File: src/rtl/aes_pkg.sv
// Shared AES helpers: legal state widths, row shift offsets and the
// ShiftRows/InvShiftRows byte permutation. The permutation takes and returns
// a 256-bit container. Only the low 32*nb bits are used.
// Byte i of a state is at [8*(4*nb-1-i) +: 8], where i = 4*c + r.
package aes_pkg;

    localparam int unsigned NB_128 = 4;
    localparam int unsigned NB_192 = 6;
    localparam int unsigned NB_256 = 8;

    localparam int unsigned MAX_STATE_W = 32 * NB_256;

    // Occupancy of the output register and skid entry, encoded as {out_valid, sk_valid}.
    typedef enum logic [1:0] {
        OccEmpty = 2'b00,
        OccOne   = 2'b10,
        OccFull  = 2'b11
    } occ_e;

    // Rijndael row shift: {0,1,2,3} for Nb = 4/6, {0,1,3,4} for Nb = 8.
    function automatic int unsigned aes_shift_ofs(input int unsigned nb, input int unsigned r);
        if (nb == NB_256 && r >= 2) begin
            return r + 1;
        end
        return r;
    endfunction

    function automatic logic [MAX_STATE_W-1:0] aes_rowperm(input logic [MAX_STATE_W-1:0] state,
                                                          input int unsigned nb,
                                                          input logic inv);
        logic [MAX_STATE_W-1:0] res;
        int unsigned            sh;
        int unsigned            src_c;
        res = '0;
        for (int unsigned c = 0; c < NB_256; c++) begin
            for (int unsigned r = 0; r < 4; r++) begin
                if (c < nb) begin
                    sh    = aes_shift_ofs(nb, r);
                    // Adding nb before subtracting keeps the inverse index non-negative.
                    src_c = inv ? (c + nb - sh) % nb : (c + sh) % nb;
                    res[8*(4*nb-1-(4*c+r)) +: 8] = state[8*(4*nb-1-(4*src_c+r)) +: 8];
                end
            end
        end
        return res;
    endfunction

endpackage

File: src/rtl/aes_rowperm_comb.sv
// Purely combinational ShiftRows (inv_i = 0) / InvShiftRows (inv_i = 1).
// It handles Nb columns of 4 rows.
//   state_i  32*NB  input state, column-major byte packing
//   inv_i    1      direction select
//   state_o  32*NB  permuted state, same packing
module aes_rowperm_comb
    import aes_pkg::*;
#(
    parameter int unsigned NB = 4
) (
    input  logic [32*NB-1:0] state_i,
    input  logic             inv_i,
    output logic [32*NB-1:0] state_o
);

    logic [MAX_STATE_W-1:0] wide_in;
    logic [MAX_STATE_W-1:0] wide_out;

    assign wide_in  = MAX_STATE_W'(state_i);
    assign wide_out = aes_rowperm(wide_in, NB, inv_i);
    assign state_o  = wide_out[32*NB-1:0];

    // The container bits above the real state are always zero.
    if (NB < NB_256) begin : gen_unused_hi
        logic unused_hi;
        assign unused_hi = ^wide_out[MAX_STATE_W-1:32*NB];
    end

endmodule

File: src/rtl/aes_shiftrows_pipe.sv
// Registered, handshaked ShiftRows/InvShiftRows stage with a one-entry skid buffer.
// The direction is chosen per block. The stage carries a sideband tag and counts
// blocks leaving the output.
//   clk, rst_n            clock (rising edge), async active-low reset
//   in_valid/in_ready     input handshake; in_ready comes straight from a flop
//   in_state/in_inv/in_tag  block, direction, sideband
//   out_valid/out_ready   output handshake; out_valid comes straight from a flop
//   out_state/out_tag     permuted block and its tag
//   blk_cnt               wrapping count of output transfers
module aes_shiftrows_pipe
    import aes_pkg::*;
#(
    parameter int unsigned NB    = 4,
    parameter int unsigned TAG_W = 4,
    parameter int unsigned CNT_W = 16
) (
    input  logic               clk,
    input  logic               rst_n,
    input  logic               in_valid,
    output logic               in_ready,
    input  logic [32*NB-1:0]   in_state,
    input  logic               in_inv,
    input  logic [TAG_W-1:0]   in_tag,
    output logic               out_valid,
    input  logic               out_ready,
    output logic [32*NB-1:0]   out_state,
    output logic [TAG_W-1:0]   out_tag,
    output logic [CNT_W-1:0]   blk_cnt
);

    localparam int unsigned W = 32 * NB;

    if (NB != NB_128 && NB != NB_192 && NB != NB_256) begin : gen_bad_nb
        $error("aes_shiftrows_pipe: NB must be 4, 6 or 8");
    end

    logic [W-1:0]     perm_state;
    logic             out_valid_q, out_valid_d;
    logic [W-1:0]     out_state_q, out_state_d;
    logic [TAG_W-1:0] out_tag_q, out_tag_d;
    logic             sk_valid_q, sk_valid_d;
    logic [W-1:0]     sk_state_q, sk_state_d;
    logic [TAG_W-1:0] sk_tag_q, sk_tag_d;
    logic [CNT_W-1:0] cnt_q, cnt_d;
    logic             in_acc;
    logic             out_xfer;
    occ_e             occ;

    // Permute on the way in, so both storage slots hold finished data.
    aes_rowperm_comb #(
        .NB(NB)
    ) u_rowperm (
        .state_i(in_state),
        .inv_i  (in_inv),
        .state_o(perm_state)
    );

    assign in_ready  = ~sk_valid_q;
    assign in_acc    = in_valid & ~sk_valid_q;
    assign out_xfer  = out_valid_q & out_ready;
    assign occ       = occ_e'({out_valid_q, sk_valid_q});

    always_comb begin
        out_valid_d = out_valid_q;
        out_state_d = out_state_q;
        out_tag_d   = out_tag_q;
        sk_valid_d  = sk_valid_q;
        sk_state_d  = sk_state_q;
        sk_tag_d    = sk_tag_q;
        cnt_d       = out_xfer ? cnt_q + CNT_W'(1) : cnt_q;

        unique case (occ)
            OccEmpty: begin
                if (in_acc) begin
                    out_valid_d = 1'b1;
                    out_state_d = perm_state;
                    out_tag_d   = in_tag;
                end
            end
            OccOne: begin
                if (out_ready) begin
                    // A new block reloads the output directly; otherwise the output drains.
                    out_valid_d = in_acc;
                    if (in_acc) begin
                        out_state_d = perm_state;
                        out_tag_d   = in_tag;
                    end
                end else if (in_acc) begin
                    sk_valid_d = 1'b1;
                    sk_state_d = perm_state;
                    sk_tag_d   = in_tag;
                end
            end
            OccFull: begin
                // in_ready is low here, so only the skid entry can move up.
                if (out_ready) begin
                    out_state_d = sk_state_q;
                    out_tag_d   = sk_tag_q;
                    sk_valid_d  = 1'b0;
                end
            end
            default: begin
            end
        endcase
    end

    always_ff @(posedge clk or negedge rst_n) begin
        if (!rst_n) begin
            out_valid_q <= 1'b0;
            out_state_q <= '0;
            out_tag_q   <= '0;
            sk_valid_q  <= 1'b0;
            sk_state_q  <= '0;
            sk_tag_q    <= '0;
            cnt_q       <= '0;
        end else begin
            out_valid_q <= out_valid_d;
            out_state_q <= out_state_d;
            out_tag_q   <= out_tag_d;
            sk_valid_q  <= sk_valid_d;
            sk_state_q  <= sk_state_d;
            sk_tag_q    <= sk_tag_d;
            cnt_q       <= cnt_d;
        end
    end

    assign out_valid = out_valid_q;
    assign out_state = out_state_q;
    assign out_tag   = out_tag_q;
    assign blk_cnt   = cnt_q;

    a_skid_implies_out : assert property (@(posedge clk) disable iff (!rst_n)
        !(sk_valid_q && !out_valid_q));

endmodule

File: config.mk
export PLATFORM = ihp-sg13g2
export DESIGN_NAME = aes_shiftrows_pipe
export DESIGN_NICKNAME = d
export VERILOG_FILES = /design/src/rtl/aes_pkg.sv /design/src/rtl/aes_rowperm_comb.sv /design/src/rtl/aes_shiftrows_pipe.sv
export SDC_FILE = /design/constraint.sdc
export NUM_CORES = 1
export LEC_CHECK = 0
export BUFFER_PORTS_ARGS = -buffer_cell sg13g2_buf_2
export CORE_ASPECT_RATIO = 0.7
export CORE_MARGIN = 22
export CORE_UTILIZATION = 30
export CTS_CLUSTER_DIAMETER = 200
export DETAILED_ROUTE_END_ITERATION = 10
export SYNTH_ARGS = -nofsm -noshare
export SYNTH_HDL_FRONTEND = slang
export SYNTH_HIERARCHICAL = 1
export SYNTH_SLANG_ARGS = --single-unit
File: constraint.sdc
create_clock -name clk -period 3.2 [get_ports clk]
set_input_delay 0.32 -clock clk [delete_from_list [all_inputs] [get_ports clk]]
set_output_delay 0.32 -clock clk [all_outputs]
set_load 0.05 [all_outputs]
Word level (Yosys, flattened, before mapping):

Cells that the tools add are included.
W data, S select, Z words.

* eq/ne operators: 7
* multiplexer cells: 18
* bitwise operators: 4
* reduce and logical (&&, ||, !) cells: 8
* shifts and indexed selects: 8
* add/sub/neg operators: 17

Operator list (number)
* $shiftx A256 B33 Y8: 8
* $mux W128: 3
* $pmux W128 S3: 1
* $sub A4 B29 Y29 const A: 6
* $add A29 B2 Y29 const B: 2
* $add A29 B1 Y29 const B: 1
* $add A16 B1 Y16 const B: 1
* $add A4 B1 Y5 const B: 3
* $mux W4: 3
* $pmux W4 S3: 1
* $sub A4 B5 Y6 const A: 2
* $add A4 B2 Y5 const B: 2
* $ne A2 B2 Y1 const B: 5
* $reduce_and A3 Y1: 3
* $mux W2: 4
* $eq A2 B2 Y1 const B: 2
* $mux W1: 4
* $pmux W1 S2: 2
* $reduce_and A4 Y1: 1
* $reduce_bool A2 Y1: 2
* $reduce_bool A3 Y1: 1
* $and A1 B1 Y1: 2
* $logic_not A2 Y1: 1
* $not A1 Y1: 2

* flip-flop bits (word level): 282
* bits of input ports: 137
* logic and storage cells: 69
* output and inout bits: 150

Logic depth before layout (Yosys ltp):

Gate-level depths: netlist (run 1).

* depth in word-level cells: 7
* mapped depth: 8
* gate-level depth less buffers: 4

Cells and area by module:

Netlist (run 1), hierarchy kept.

By module, submodules not included
* aes_shiftrows_pipe: cells each 1073, area each 22540.2 um^2, instances 1, seq. area each 13814.8 um^2
* aes_rowperm_comb: cells each 135, area each 1950.5 um^2, instances 1, seq. area each 0.0 um^2

Least setup slack after synthesis (run 1):

OpenSTA, ideal clock, no wires.

* path kind: register -> register
* start point: reg out_valid_q, in the netlist out_valid
* end point: reg cnt_q[10], in the netlist blk_cnt[10]
* setup time: 130 ps
* path buffers: 3
* data arrival time: 1154 ps
* path slack: 1916 ps
* period minus slack after synthesis: 1284 ps
* required time: 3070 ps
* stages on the path, launching flop included: 8
* cells stage by stage: dfrbpq_1 -> buf_16 -> nand4_1 -> buf_4 -> nor3_2 -> buf_8 -> nand4_1 -> xnor2_1

* word-level cells in the longest chain between the ends: 1

RTL lines
* start: declaration: RTL line aes_shiftrows_pipe.sv:38 `logic out_valid_q, out_valid_d;`
* start signal: assignment: RTL line aes_shiftrows_pipe.sv:117 `out_valid_q <= out_valid_d;`
* $and A1 B1 Y1: RTL line aes_shiftrows_pipe.sv:60 `assign out_xfer = out_valid_q & out_ready;`
* end signal: assignment: RTL line aes_shiftrows_pipe.sv:123 `cnt_q <= cnt_d;`
* end: declaration: RTL line aes_shiftrows_pipe.sv:44 `logic [CNT_W-1:0] cnt_q, cnt_d;`

No other way between the ends.
A chain may end at the register's enable or synchronous reset.

Worst setup path after layout (run 1):

* start point: reg out_valid_q, in the netlist out_valid
* end point: reg sk_state_q[90]

* word-level cells in the longest chain between the ends: 2

RTL lines
* $eq A2 B2 Y1: RTL line aes_shiftrows_pipe.sv:72 `unique case (occ)`
* $reduce_and A3 Y1 (no line)
* end signal: assignment: RTL line aes_shiftrows_pipe.sv:121 `sk_state_q <= sk_state_d;`
* end: declaration: RTL line aes_shiftrows_pipe.sv:42 `logic [W-1:0] sk_state_q, sk_state_d;`

No other way between the ends.

==> results of run 1 <==
[final timing paths]
check                                                    to  cells past startpoint                     from  slack, ns
min in group asynchronous       sk_state_q[121]$_DFFE_PN0P_                      1                    rst_n       0.33
worst min register to register      blk_cnt[15]$_DFFE_PN0P_                      1  blk_cnt[15]$_DFFE_PN0P_       0.28
worst min-delay path                 sk_valid_q$_DFFE_PN0P_                      2                out_ready       0.25
worst max-delay path             sk_state_q[90]$_DFFE_PN0P_                      5    out_valid$_DFFE_PN0P_       1.26
worst max register to register   sk_state_q[90]$_DFFE_PN0P_                      5    out_valid$_DFFE_PN0P_       1.26
max in group asynchronous            blk_cnt[8]$_DFFE_PN0P_                      5                    rst_n       1.94
[flip-flops by register name, indices dropped and copies added, names as in the netlist]
name / cells
out_tag: 4
blk_cnt: 16
out_state: 128
sk_tag_q: 4
sk_valid_q: 1
out_valid: 1
sk_state_q: 128
[through the flow]
step | instance area [um2] | util [%] | power [W] | setup slack (ns) | std cells
floorplan | 24500 | - | 0.0115 | 1.92 | 1208
global route | 28600 | 35.3 | 0.0169 | 0.985 | 1569
global placement | 26400 | 32.5 | 0.0128 | 1.16 | 1519
CTS | 28600 | 35.3 | 0.0163 | 1.16 | 1569
detailed placement | 26400 | 32.5 | 0.0129 | 1.10 | 1519
finish | 28600 | 35.3 | 0.0162 | 1.26 | 1569
[cells by family after synthesis]
kind of cell	synth area share, %
buffers and inverters	8.39
AND/OR/NAND/NOR	9.76
XOR/XNOR	0.948
flip-flops	56.4
AO/OA/AOI/OAI	9.94
multiplexers	14.6
[cell type report]
| type | count | area (um2) |
|---|---|---|
| fill | 5032 | 52600 |
| clock buffer | 50 | 2270 |
| multi-input combinational | 769 | 8620 |
| inverter | 6 | 34.5 |
| sequential | 282 | 13800 |
| timing repair buffer | 462 | 3910 |
[layer usage]
layer	vias up	part of all wire, %
Metal1	4994	-
Metal3	90	45
Metal2	4411	54
Metal4	2	0.90
Metal5	-	0.0091
[placed cells by master (no fill, tap or decap)]
master / count
nor3_2: 1
nor2_1: 134
mux2_2: 4
mux2_1: 192
nand3_1: 3
nand4_1: 6
a21oi_1: 264
dfrbpq_1: 282
o21ai_1: 2
nor3_1: 1
buf_1: 169
and4_1: 1
buf_4: 2
inv_1: 5
xnor2_1: 14
a22oi_1: 2
inv_2: 1
nand2_1: 7
buf_8: 1
and2_1: 135
buf_2: 290
or2_2: 1
buf_16: 50
xor2_1: 2
[critical path, stage by stage, from the launching register on]
cell and delay, ns:
dfrbpq_1 0.22, buf_1 0.16, nand4_1 0.68, buf_1 0.33, buf_1 0.25, mux2_1 0.17
[power groups by stage]
stage	Sequential [W]	Combinational (W)	Clock, W
floorplan	0.00899	0.00249	0
global placement	0.00775	0.00505	0
detailed placement	0.00778	0.00512	0
CTS	0.00777	0.00514	0.00341
global route	0.00788	0.00549	0.00354
finish	0.00775	0.00507	0.00337
==> summary.md, run 1 <==
| Metric | Value |
|---|---|
| CTS Root Cell | `buf_16` |
| Chip width | `386 um` |
| Hold Slack | `~0.25 ns` |
| Sw frac | `30.6%` |
| Hold-fix buffers, CTS | `0` |
| Synth Net Count | `1345` |
| Metal3 usage | `10.8%` |
| Detail Route Metal4 WL | `492 um` |
| IO buf count | `around 290` |
| Setup CP Type | `reg -> reg` |
| Core area | `81300 um2` |
| P per Cell Area | `565 nW/um2` |
| Vias in the first global route | `10500` |
| Register area share after synthesis | `approximately 56%` |
| CTS sink cnt | `282` |
| Unrepaired setup endpoints after global routing | `no` |
| Initial antenna violation count | `0` |
| Seq pwr share | `47.9%` |
| Metal4 Track Usage GR | `0%` |
| Largest cells by area after synthesis | `dfrbpq_1 56%, mux2_1 14%, a21oi_1 9.8%, and2_1 5.0%, nor2_1 4.0%` |
| Layout cell share with drive strength beyond 1 | `22.3%` |
| Global-route wire length before repair | `80700 um` |
| Overflow after GRT | `0` |
| Clock Pin Slew Worst Setup and Hold Paths | `0.02 ns` |
| Synthesized area per cell | `20.3 um2` |
| Die H | `283 um` |
| Min Tclk post-route | `~1.9 ns` |
| Ys flop type | `dfrbpq_1` |
| All-layer global routing usage | `6.40%` |
| CP max FO | `8` |
| ANT nets after route | `0` |
| Average wire per standard cell | `34.9 um` |
| Synthesis-to-finish area growth | `17.0%` |
| Tap cells | `0` |
| I/O pins | `287` |
| Metal3 WL | `24600 um` |
| Nets@finish | `1703` |
| Status | `complete, no violations` |
| Antenna cells | `0` |
| Final Cycle Share | `60.5%` |
| Final setup fails | `0` |
| Post-CTS Setup Inserts | `0` |
| Worst-margin pin slew | `0.803 ns` |
| Setup tns final | `0 ns` |
| Crit path launch type | `register` |
| Synth Cell Area | `24500 um2` |
| Critical path required time | `3.35 ns` |
| Worst skew pair latency | `0.27 ns` |
| CTS-repair resized insts | `0` |
| Combinational power share | `between 30% and 40%` |
| Number of vias per cell | `between 6 and 7` |
| LEAKAGE | `3500 nW` |
| Post-synth top area cell | `dfrbpq_1` |
| Pins Over Slew Limit | `0` |
| Die Footprint | `109000 um2` |
| MaxCap Viol Count | `0` |
| Initial Utilization | `a little under a third` |
| 1st-pass router iterations | `4` |
| Yosys warnings | `4` |
| Site Rows | `63` |
| Most instantiated cells after synthesis | `282 x dfrbpq_1, 264 x a21oi_1, 192 x mux2_1` |
| Synth cell types | `24` |
| Clock Power Share | `20.8%` |
| Max-fanout violation count | `0` |
| Max H-tree Level | `3` |
| Worst relative slew slack | `roughly two thirds` |
| Yosys reg bits | `282` |
| Clk buf depth | `3` |
| Final hold vios | `0` |
| TritonCTS clock tree | `built` |
| Max Clk Rate | `517 MHz` |
| Count leader, synth | `dfrbpq_1` |
| Crit. End Element | `register` |
| Setup Skew | `0.00508 ns` |
| Placer Congestion | `0.499` |
| Metal2 usage | `~15%` |
| Synth Instances | `1208` |
| Pint | `0.0112 W` |
| Metal2 Routed Length | `29600 um` |
| NetSw | `0.00496 W` |
| DRC Markers | `0` |
| Global routing's busiest layer | `Metal2` |
| Min-delay worst type | `in -> reg` |
| Peak supply drop | `roughly 6 mV` |
| Vias | `9497` |
| Routed WL | `around 55000 um` |
| Iteration-0 DRC Markers | `308` |
| CP arrival | `roughly 2.1 ns` |
| Largest net degree at the start of global routing | `9` |
| Clock buffer count from CTS | `between 40 and 50` |
| Post-DP HPWL | `44400 um` |
| Synth top area share | `between 50% and 60%` |
Note: power is estimated with default switching activity, not from simulation.
==> inputs of run 2 (changes only) <==
==> constraint.sdc (replaced) <==
create_clock -name clk -period 1.9 [get_ports clk]
set_input_delay 0.19 -clock clk [delete_from_list [all_inputs] [get_ports clk]]
set_output_delay 0.19 -clock clk [all_outputs]
set_load 0.05 [all_outputs]
==> summary.md, run 2 (same netlist as run 1, synthesis figures left out) <==
| Metric | Value |
|---|---|
| Status | `complete, no violations` |
| Worst relative slew slack | `89.4% (+21 points)` |
| Pins Over Slew Limit | `0 (unchanged)` |
| Clock Pin Slew Worst Setup and Hold Paths | `0.03 ns (about the same)` |
| Core area | `81300 um2 (unchanged)` |
| CP max FO | `8 (unchanged)` |
| TritonCTS clock tree | `built` |
| Filler cell count | `5084 (+1.0%)` |
| Clock buffer count from CTS | `45 (unchanged)` |
| Crit path depth | `9 (+4)` |
| Largest stage delay, worst path | `0.23 ns (-0.45 ns)` |
| Setup CP Type | `reg -> reg` |
| Design Area, Final | `28900 um2 (+0.78%)` |
| Setup Skew | `0.00549 ns (+0.000406 ns)` |
| Vias | `9623 (+1.3%)` |
| 1st-pass router iterations | `4 (unchanged)` |
| Largest net degree at the start of global routing | `9 (unchanged)` |
| Combinational power share | `31.5% (+0.2 points)` |
| Initial Utilization | `30.1% (unchanged)` |
| Number of vias per cell | `6.07 (+0.24%)` |
| Post-CTS Setup Inserts | `0 (unchanged)` |
| LEAKAGE | `3480 nW (-0.70%)` |
| Peak supply drop | `7.47 mV (+26%)` |
| Cell Chain, Critical Path | `buf_1 > nand2_1 > a22oi_1 > buf_8 > buf_2 > buf_2 > buf_1 > nor2_1 > a21oi_1` |
| Final hold vios | `0 (unchanged)` |
| Clk buf depth | `3 (unchanged)` |
| CTS sink cnt | `282 (unchanged)` |
| Vias in the first global route | `10700 (+2.0%)` |
| Worst r2r path cells | `9 (+4)` |
| Setup tns final | `0 ns (unchanged)` |
| Max Clk Rate | `678 MHz (+31%)` |
| Fin util | `35.5% (+0.27 points)` |
| Sw frac | `30.6% (about the same)` |
| All-layer global routing usage | `6.60% (+0.19 points)` |
| Total power | `0.0274 W (+69%)` |
| NetSw | `0.00838 W (+69%)` |
| Commonest non-fill, non-tap cell in the layout | `buf_2` |
| Routed WL | `56000 um (+2.4%)` |
| Final Cycle Share | `77.7% (+17 points)` |
| Min-delay worst type | `in -> reg` |
| Global-route wire length before repair | `83000 um (+2.9%)` |
| IO buf count | `286 (unchanged)` |
| Antenna cells | `0 (unchanged)` |
| Iteration-0 DRC Markers | `351 (+14%)` |
| MaxCap Viol Count | `0 (unchanged)` |
| Die Footprint | `109000 um2 (unchanged)` |
| CTS-repair resized insts | `0 (unchanged)` |
| Min-Delay Startpoint | `out_ready` |
| Worst Path Buf+Inv | `5 (+2)` |
| Site Rows | `63 (unchanged)` |
| R2r startpoint | `out_valid$_DFFE_PN0P_` |
| ANT nets after route | `0 (unchanged)` |
| Crit path max-delay family | `buffers and inverters` |
| Final setup fails | `0 (unchanged)` |
| Clock Power Share | `20.8% (about the same)` |
| Chip width | `386 um (unchanged)` |
| I/O pins | `287 (unchanged)` |
| DRC Markers | `0 (unchanged)` |
| Synthesis-to-finish area growth | `17.9%` |
| Initial antenna violation count | `0 (unchanged)` |
| Placer Congestion | `0.496 (-0.68%)` |
| Cells on Worst Hold Path | `2 (unchanged)` |
| CTS Root Cell | `buf_16` |
| CP max-delay cell | `dfrbpq_1` |
| Nets@finish | `1720 (+1.0%)` |
| Crit. End Element | `register` |
| Layout cell share with drive strength beyond 1 | `23.3% (+0.96 points)` |
| Post-DP HPWL | `45600 um (+2.7%)` |
| Average wire per standard cell | `35.3 um (+1.3%)` |
| Hold-fix buffers, CTS | `0 (unchanged)` |
| Pint | `0.0190 W (+69%)` |
| Worst skew pair latency | `0.27 ns (about the same)` |
| Overflow after GRT | `0 (unchanged)` |
| Placement Cell Area | `26600 um2 (+0.85%)` |
| Critical path startpoint | `out_valid$_DFFE_PN0P_` |
| Min Tclk post-route | `1.48 ns (-0.459 ns)` |
| Max-fanout violation count | `0 (unchanged)` |
| Max H-tree Level | `3 (unchanged)` |
| CP arrival | `1.62 ns (-0.46 ns)` |
| Tap cells | `0 (unchanged)` |
| P per Cell Area | `947 nW/um2 (+68%)` |
| Die H | `283 um (unchanged)` |
| Crit path launch type | `register` |
| Most frequent cells in the layout | `302 x buf_2, 282 x dfrbpq_1, 264 x a21oi_1` |
| Unrepaired setup endpoints after global routing | `no` |
| Worst-margin pin slew | `0.266 ns (-0.537 ns)` |
| Critical path required time | `2.04 ns (-1.31 ns)` |
| Seq pwr share | `47.7% (-0.2 points)` |
==> run 2: stage by stage <==
stage	instances	setup slack [ns]	hold slack (ns)
detailed placement	1536	0.429	0.273
global placement	1536	0.478	0.269
floorplan	1208	0.616	0.273
CTS	1586	0.389	0.0694
global route	1586	0.235	0.0697
finish	1586	0.424	0.123
==> run 2: final timing paths <==
kind,slack (ns),to
min,0.12,sk_valid_q$_DFFE_PN0P_
max reg2reg,0.42,out_state[26]$_DFFE_PN0P_
min in group asynchronous,0.36,out_state[60]$_DFFE_PN0P_
min reg2reg,0.28,blk_cnt[15]$_DFFE_PN0P_
max in group asynchronous,0.98,out_state[84]$_DFFE_PN0P_
max,0.42,out_state[26]$_DFFE_PN0P_
==> run 2: layout make-up <==
cell class,instances,area [um2],area share (%)
repair buffers,479,4130,14.3
clock buffers,50,2270,7.86
flip-flops and latches,282,13800,47.8
multi-input cells,769,8620,29.9
inverters,6,34.5,0.119
==> run 2: power groups by stage <==
stage	clock network, W	registers [W]	logic (W)
floorplan	0	0.0151	0.00420
global placement	0	0.0131	0.00863
detailed placement	0	0.0131	0.00873
CTS	0.00577	0.0131	0.00876
global route	0.00599	0.0133	0.00937
finish	0.00569	0.0130	0.00862
==> run 2: per-layer routing <==
layer | vias up | global-route usage [%] | routed length, um
Metal5 | - | 0 | 12
Metal2 | 4477 | 15.5 | 29800
Metal3 | 99 | 11.2 | 25700
Metal1 | 5043 | - | -
Metal4 | 4 | 0.0387 | 533
==> run 2: worst reg2reg max path, stage by stage, from the launching register on <==
cell	delay [ns]
dfrbpq_1	0.23
buf_1	0.15
nand2_1	0.10
a22oi_1	0.21
buf_8	0.16
buf_2	0.12
buf_2	0.12
buf_1	0.13
nor2_1	0.06
a21oi_1	0.07
==> inputs of run 3 (changes only) <==
--- a/config.mk
+++ b/config.mk
@@ -5,6 +5,7 @@
 export SDC_FILE = /design/constraint.sdc
 export NUM_CORES = 1
 export LEC_CHECK = 0
+export ABC_AREA = 1
 export BUFFER_PORTS_ARGS = -buffer_cell sg13g2_buf_2
 export CORE_ASPECT_RATIO = 0.7
 export CORE_MARGIN = 22
==> constraint.sdc (replaced) <==
create_clock -name clk -period 1.5 [get_ports clk]
set_input_delay 0.15 -clock clk [delete_from_list [all_inputs] [get_ports clk]]
set_output_delay 0.15 -clock clk [all_outputs]
set_load 0.05 [all_outputs]
==> summary.md, run 3 <==
| Metric | Value |
|---|---|
| CP dominant cell by count | `nor3_2` |
| Worst skew pair latency | `0.27 ns (about the same)` |
| Seq pwr share | `47.2% (-0.5 points)` |
| DP Worst Slack | `0.116 ns (-0.313 ns)` |
| Worst-margin pin slew | `0.258 ns (-0.00839 ns)` |
| Post-DP HPWL | `49200 um (+7.7%)` |
| Global-route wire length before repair | `89000 um (+7.2%)` |
| Overflow after GRT | `0 (unchanged)` |
| CP arrival | `1.52 ns (-0.10 ns)` |
| Clock Pin Slew Worst Setup and Hold Paths | `0.03 ns (about the same)` |
| Register area share after synthesis | `56.6% (+0.23 points)` |
| Iteration-0 DRC Markers | `445 (+27%)` |
| Crit. End Element | `register` |
| Average wire per standard cell | `29.8 um (-16%)` |
| Placer Congestion | `0.544 (+9.7%)` |
| Min-delay worst type | `in -> reg` |
| Post-synth top area cell | `dfrbpq_1` |
| Metal3 WL | `25200 um (-1.9%)` |
| P per Cell Area | `1130 nW/um2 (+20%)` |
| Pint | `0.0228 W (+20%)` |
| Clk buf depth | `3 (unchanged)` |
| MaxCap Viol Count | `0 (unchanged)` |
| CTS-repair resized insts | `0 (unchanged)` |
| Layout cell share with drive strength beyond 1 | `19.2% (-4.0 points)` |
| Count leader, synth | `a21oi_1` |
| I/O pins | `287 (unchanged)` |
| 1st-pass router iterations | `5 (+1)` |
| CTS Root Cell | `buf_16` |
| Combinational power share | `31.3% (-0.2 points)` |
| CP max FO | `5 (-3)` |
| CP max-delay cell | `dfrbpq_2` |
| All-layer global routing usage | `7.13% (+0.53 points)` |
| Initial antenna violation count | `0 (unchanged)` |
| Post-Place Cells | `1966 (+28%)` |
| Synthesis-to-finish area growth | `21.6%` |
| Crit path launch type | `register` |
| Setup tns final | `0 ns (unchanged)` |
| Largest cells by area after synthesis | `dfrbpq_1 57%, a21oi_1 13%, nor2_1 10%, nand2_1 7.4%, buf_1 4.6%` |
| Peak supply drop | `12.1 mV (+62%)` |
| Detail Route Metal4 WL | `973 um (+83%)` |
| Clock Power Share | `21.5% (+0.7 points)` |
| Tap cells | `0 (unchanged)` |
| Synth Cell Area | `24400 um2 (-0.41%)` |
| Synth Instances | `1620 (+34%)` |
| Synth top area share | `56.6% (+0.23 points)` |
| Largest net degree at the start of global routing | `9 (unchanged)` |
| Max H-tree Level | `3 (unchanged)` |
| Chip width | `385 um (-0.18%)` |
| ANT nets after route | `0 (unchanged)` |
| Clock buffer count from CTS | `45 (unchanged)` |
| Ys flop type | `dfrbpq_1` |
| Hold-fix buffers, CTS | `0 (unchanged)` |
| Max Clk Rate | `730 MHz (+7.7%)` |
| Yosys warnings | `4 (unchanged)` |
| Sw frac | `32.2% (+1.6 points)` |
| Largest stage delay, worst path | `0.21 ns (-0.02 ns)` |
| Setup Skew | `0.00796 ns (+0.00246 ns)` |
| Vias in the first global route | `12000 (+13%)` |
| Pins Over Slew Limit | `0 (unchanged)` |
| Setup CP Type | `reg -> reg` |
| DRC Markers | `0 (unchanged)` |
| Die Footprint | `109000 um2 (-0.35%)` |
| Cell Chain, Critical Path | `nand2_2 > nor3_2 > nand4_1 > nor3_2 > nand3_1 > nor3_2 > nand3_1 > xnor2_1` |
| Finished Layout Cells | `2017 (+27%)` |
| Final setup fails | `0 (unchanged)` |
| Yosys reg bits | `282 (unchanged)` |
| Unrepaired setup endpoints after global routing | `no` |
| Final worst setup slack | `0.130 ns (-0.294 ns)` |
| Nets@finish | `2151 (+25%)` |
| Critical path required time | `1.65 ns (-0.39 ns)` |
| Max-fanout violation count | `0 (unchanged)` |
| CTS sink cnt | `282 (unchanged)` |
| Routed WL | `60100 um (+7.3%)` |
| Status | `complete, no violations` |
| Site Rows | `62 (-1.6%)` |
| IO buf count | `286 (unchanged)` |
| Vias | `11500 (+19%)` |
| NetSw | `0.0108 W (+29%)` |
| Final hold vios | `0 (unchanged)` |
| LEAKAGE | `3320 nW (-4.7%)` |
| Most instantiated cells after synthesis | `347 x a21oi_1, 344 x nor2_1, 282 x dfrbpq_1` |
| Synth cell types | `21 (-13%)` |
| Final Cycle Share | `91.3% (+14 points)` |
| Min Tclk post-route | `1.37 ns (-0.106 ns)` |
| Antenna cells | `0 (unchanged)` |
| Synth Net Count | `1757 (+31%)` |
| Number of vias per cell | `5.68 (-6.4%)` |
| Most frequent cells in the layout | `347 x a21oi_1, 344 x nor2_1, 309 x buf_2` |
| Core area | `79800 um2 (-1.9%)` |
| Synthesized area per cell | `15.1 um2 (-26%)` |
| Post-CTS Setup Inserts | `0 (unchanged)` |
| Commonest non-fill, non-tap cell in the layout | `a21oi_1` |
| Metal2 Routed Length | `33900 um (+14%)` |
| Top Layer Used | `Metal4` |
| Die H | `283 um (-0.17%)` |
| Worst relative slew slack | `89.7% (+0.33 points)` |
| Initial Utilization | `30.6% (+0.45 points)` |
| TritonCTS clock tree | `built` |
[run 3: layout make-up]
| cell class | instances | area [um2] |
|---|---|---|
| inverters | 143 | 787 |
| flip-flops and latches | 282 | 13800 |
| repair buffers | 515 | 4450 |
| multi-input cells | 1027 | 8330 |
| clock buffers | 50 | 2270 |
| fillers | 5042 | 50100 |
[run 3: critical path: cells and delay by family (launching register included)]
kind	cells	cell delay (ns)
xor gates and xnor gates	1	0.11
DFF	1	0.21
and+or+nand+nor	7	0.94
[run 3: path summary, 6_finish.rpt]
check	startpoint	endpoint	slack, ns	cells past startpoint
setup / recovery	blk_cnt[1]$_DFFE_PN0P_	blk_cnt[15]$_DFFE_PN0P_	0.13	8
hold / removal	in_state[72]	sk_state_q[8]$_DFFE_PN0P_	0.06	3
setup reg to reg	blk_cnt[1]$_DFFE_PN0P_	blk_cnt[15]$_DFFE_PN0P_	0.13	8
hold reg to reg	sk_state_q[85]$_DFFE_PN0P_	sk_state_q[85]$_DFFE_PN0P_	0.29	2
max in group asynchronous	rst_n	sk_state_q[109]$_DFFE_PN0P_	0.78	4
min in group asynchronous	rst_n	sk_state_q[88]$_DFFE_PN0P_	0.23	2
[run 3: per-stage QoR]
stage | hold slack [ns] | total power (W) | cell area, um2 | util [%]
4_1_cts | 0.00509 | 0.0340 | 29700 | 37.2
5_1_grt | 0.0172 | 0.0354 | 29700 | 37.2
3_5_place_dp | 0.282 | 0.0266 | 27400 | 34.3
6_report | 0.0636 | 0.0336 | 29700 | 37.2
2_1_floorplan | 0.247 | 0.0225 | 24400 | -
3_3_place_gp | 0.279 | 0.0264 | 27400 | 34.3
[run 3: power groups by stage]
stage / logic (W) / clock network [W] / registers, W
after CTS: 0.0108 / 0.00735 / 0.0159
after detailed placement: 0.0107 / 0 / 0.0159
final: 0.0105 / 0.00722 / 0.0158
after floorplan: 0.00393 / 0 / 0.0186
after global placement: 0.0105 / 0 / 0.0159
after global routing: 0.0116 / 0.00763 / 0.0161
[run 3: layer usage]
layer	GRT usage (%)	vias to the layer above
Metal2	18.1	5255
Metal5	0	-
Metal4	0.229	0
Metal3	10.9	114
Metal1	-	6090
[run 3: kinds of logic after synthesis]
group	count (synthesis)	synth area share (%)
and+or+nand+nor	613	18.5
AOI/OAI and AO/OA	404	15.0
buffers and inverters	311	9.22
DFF	282	56.6
xor gates and xnor gates	10	0.595
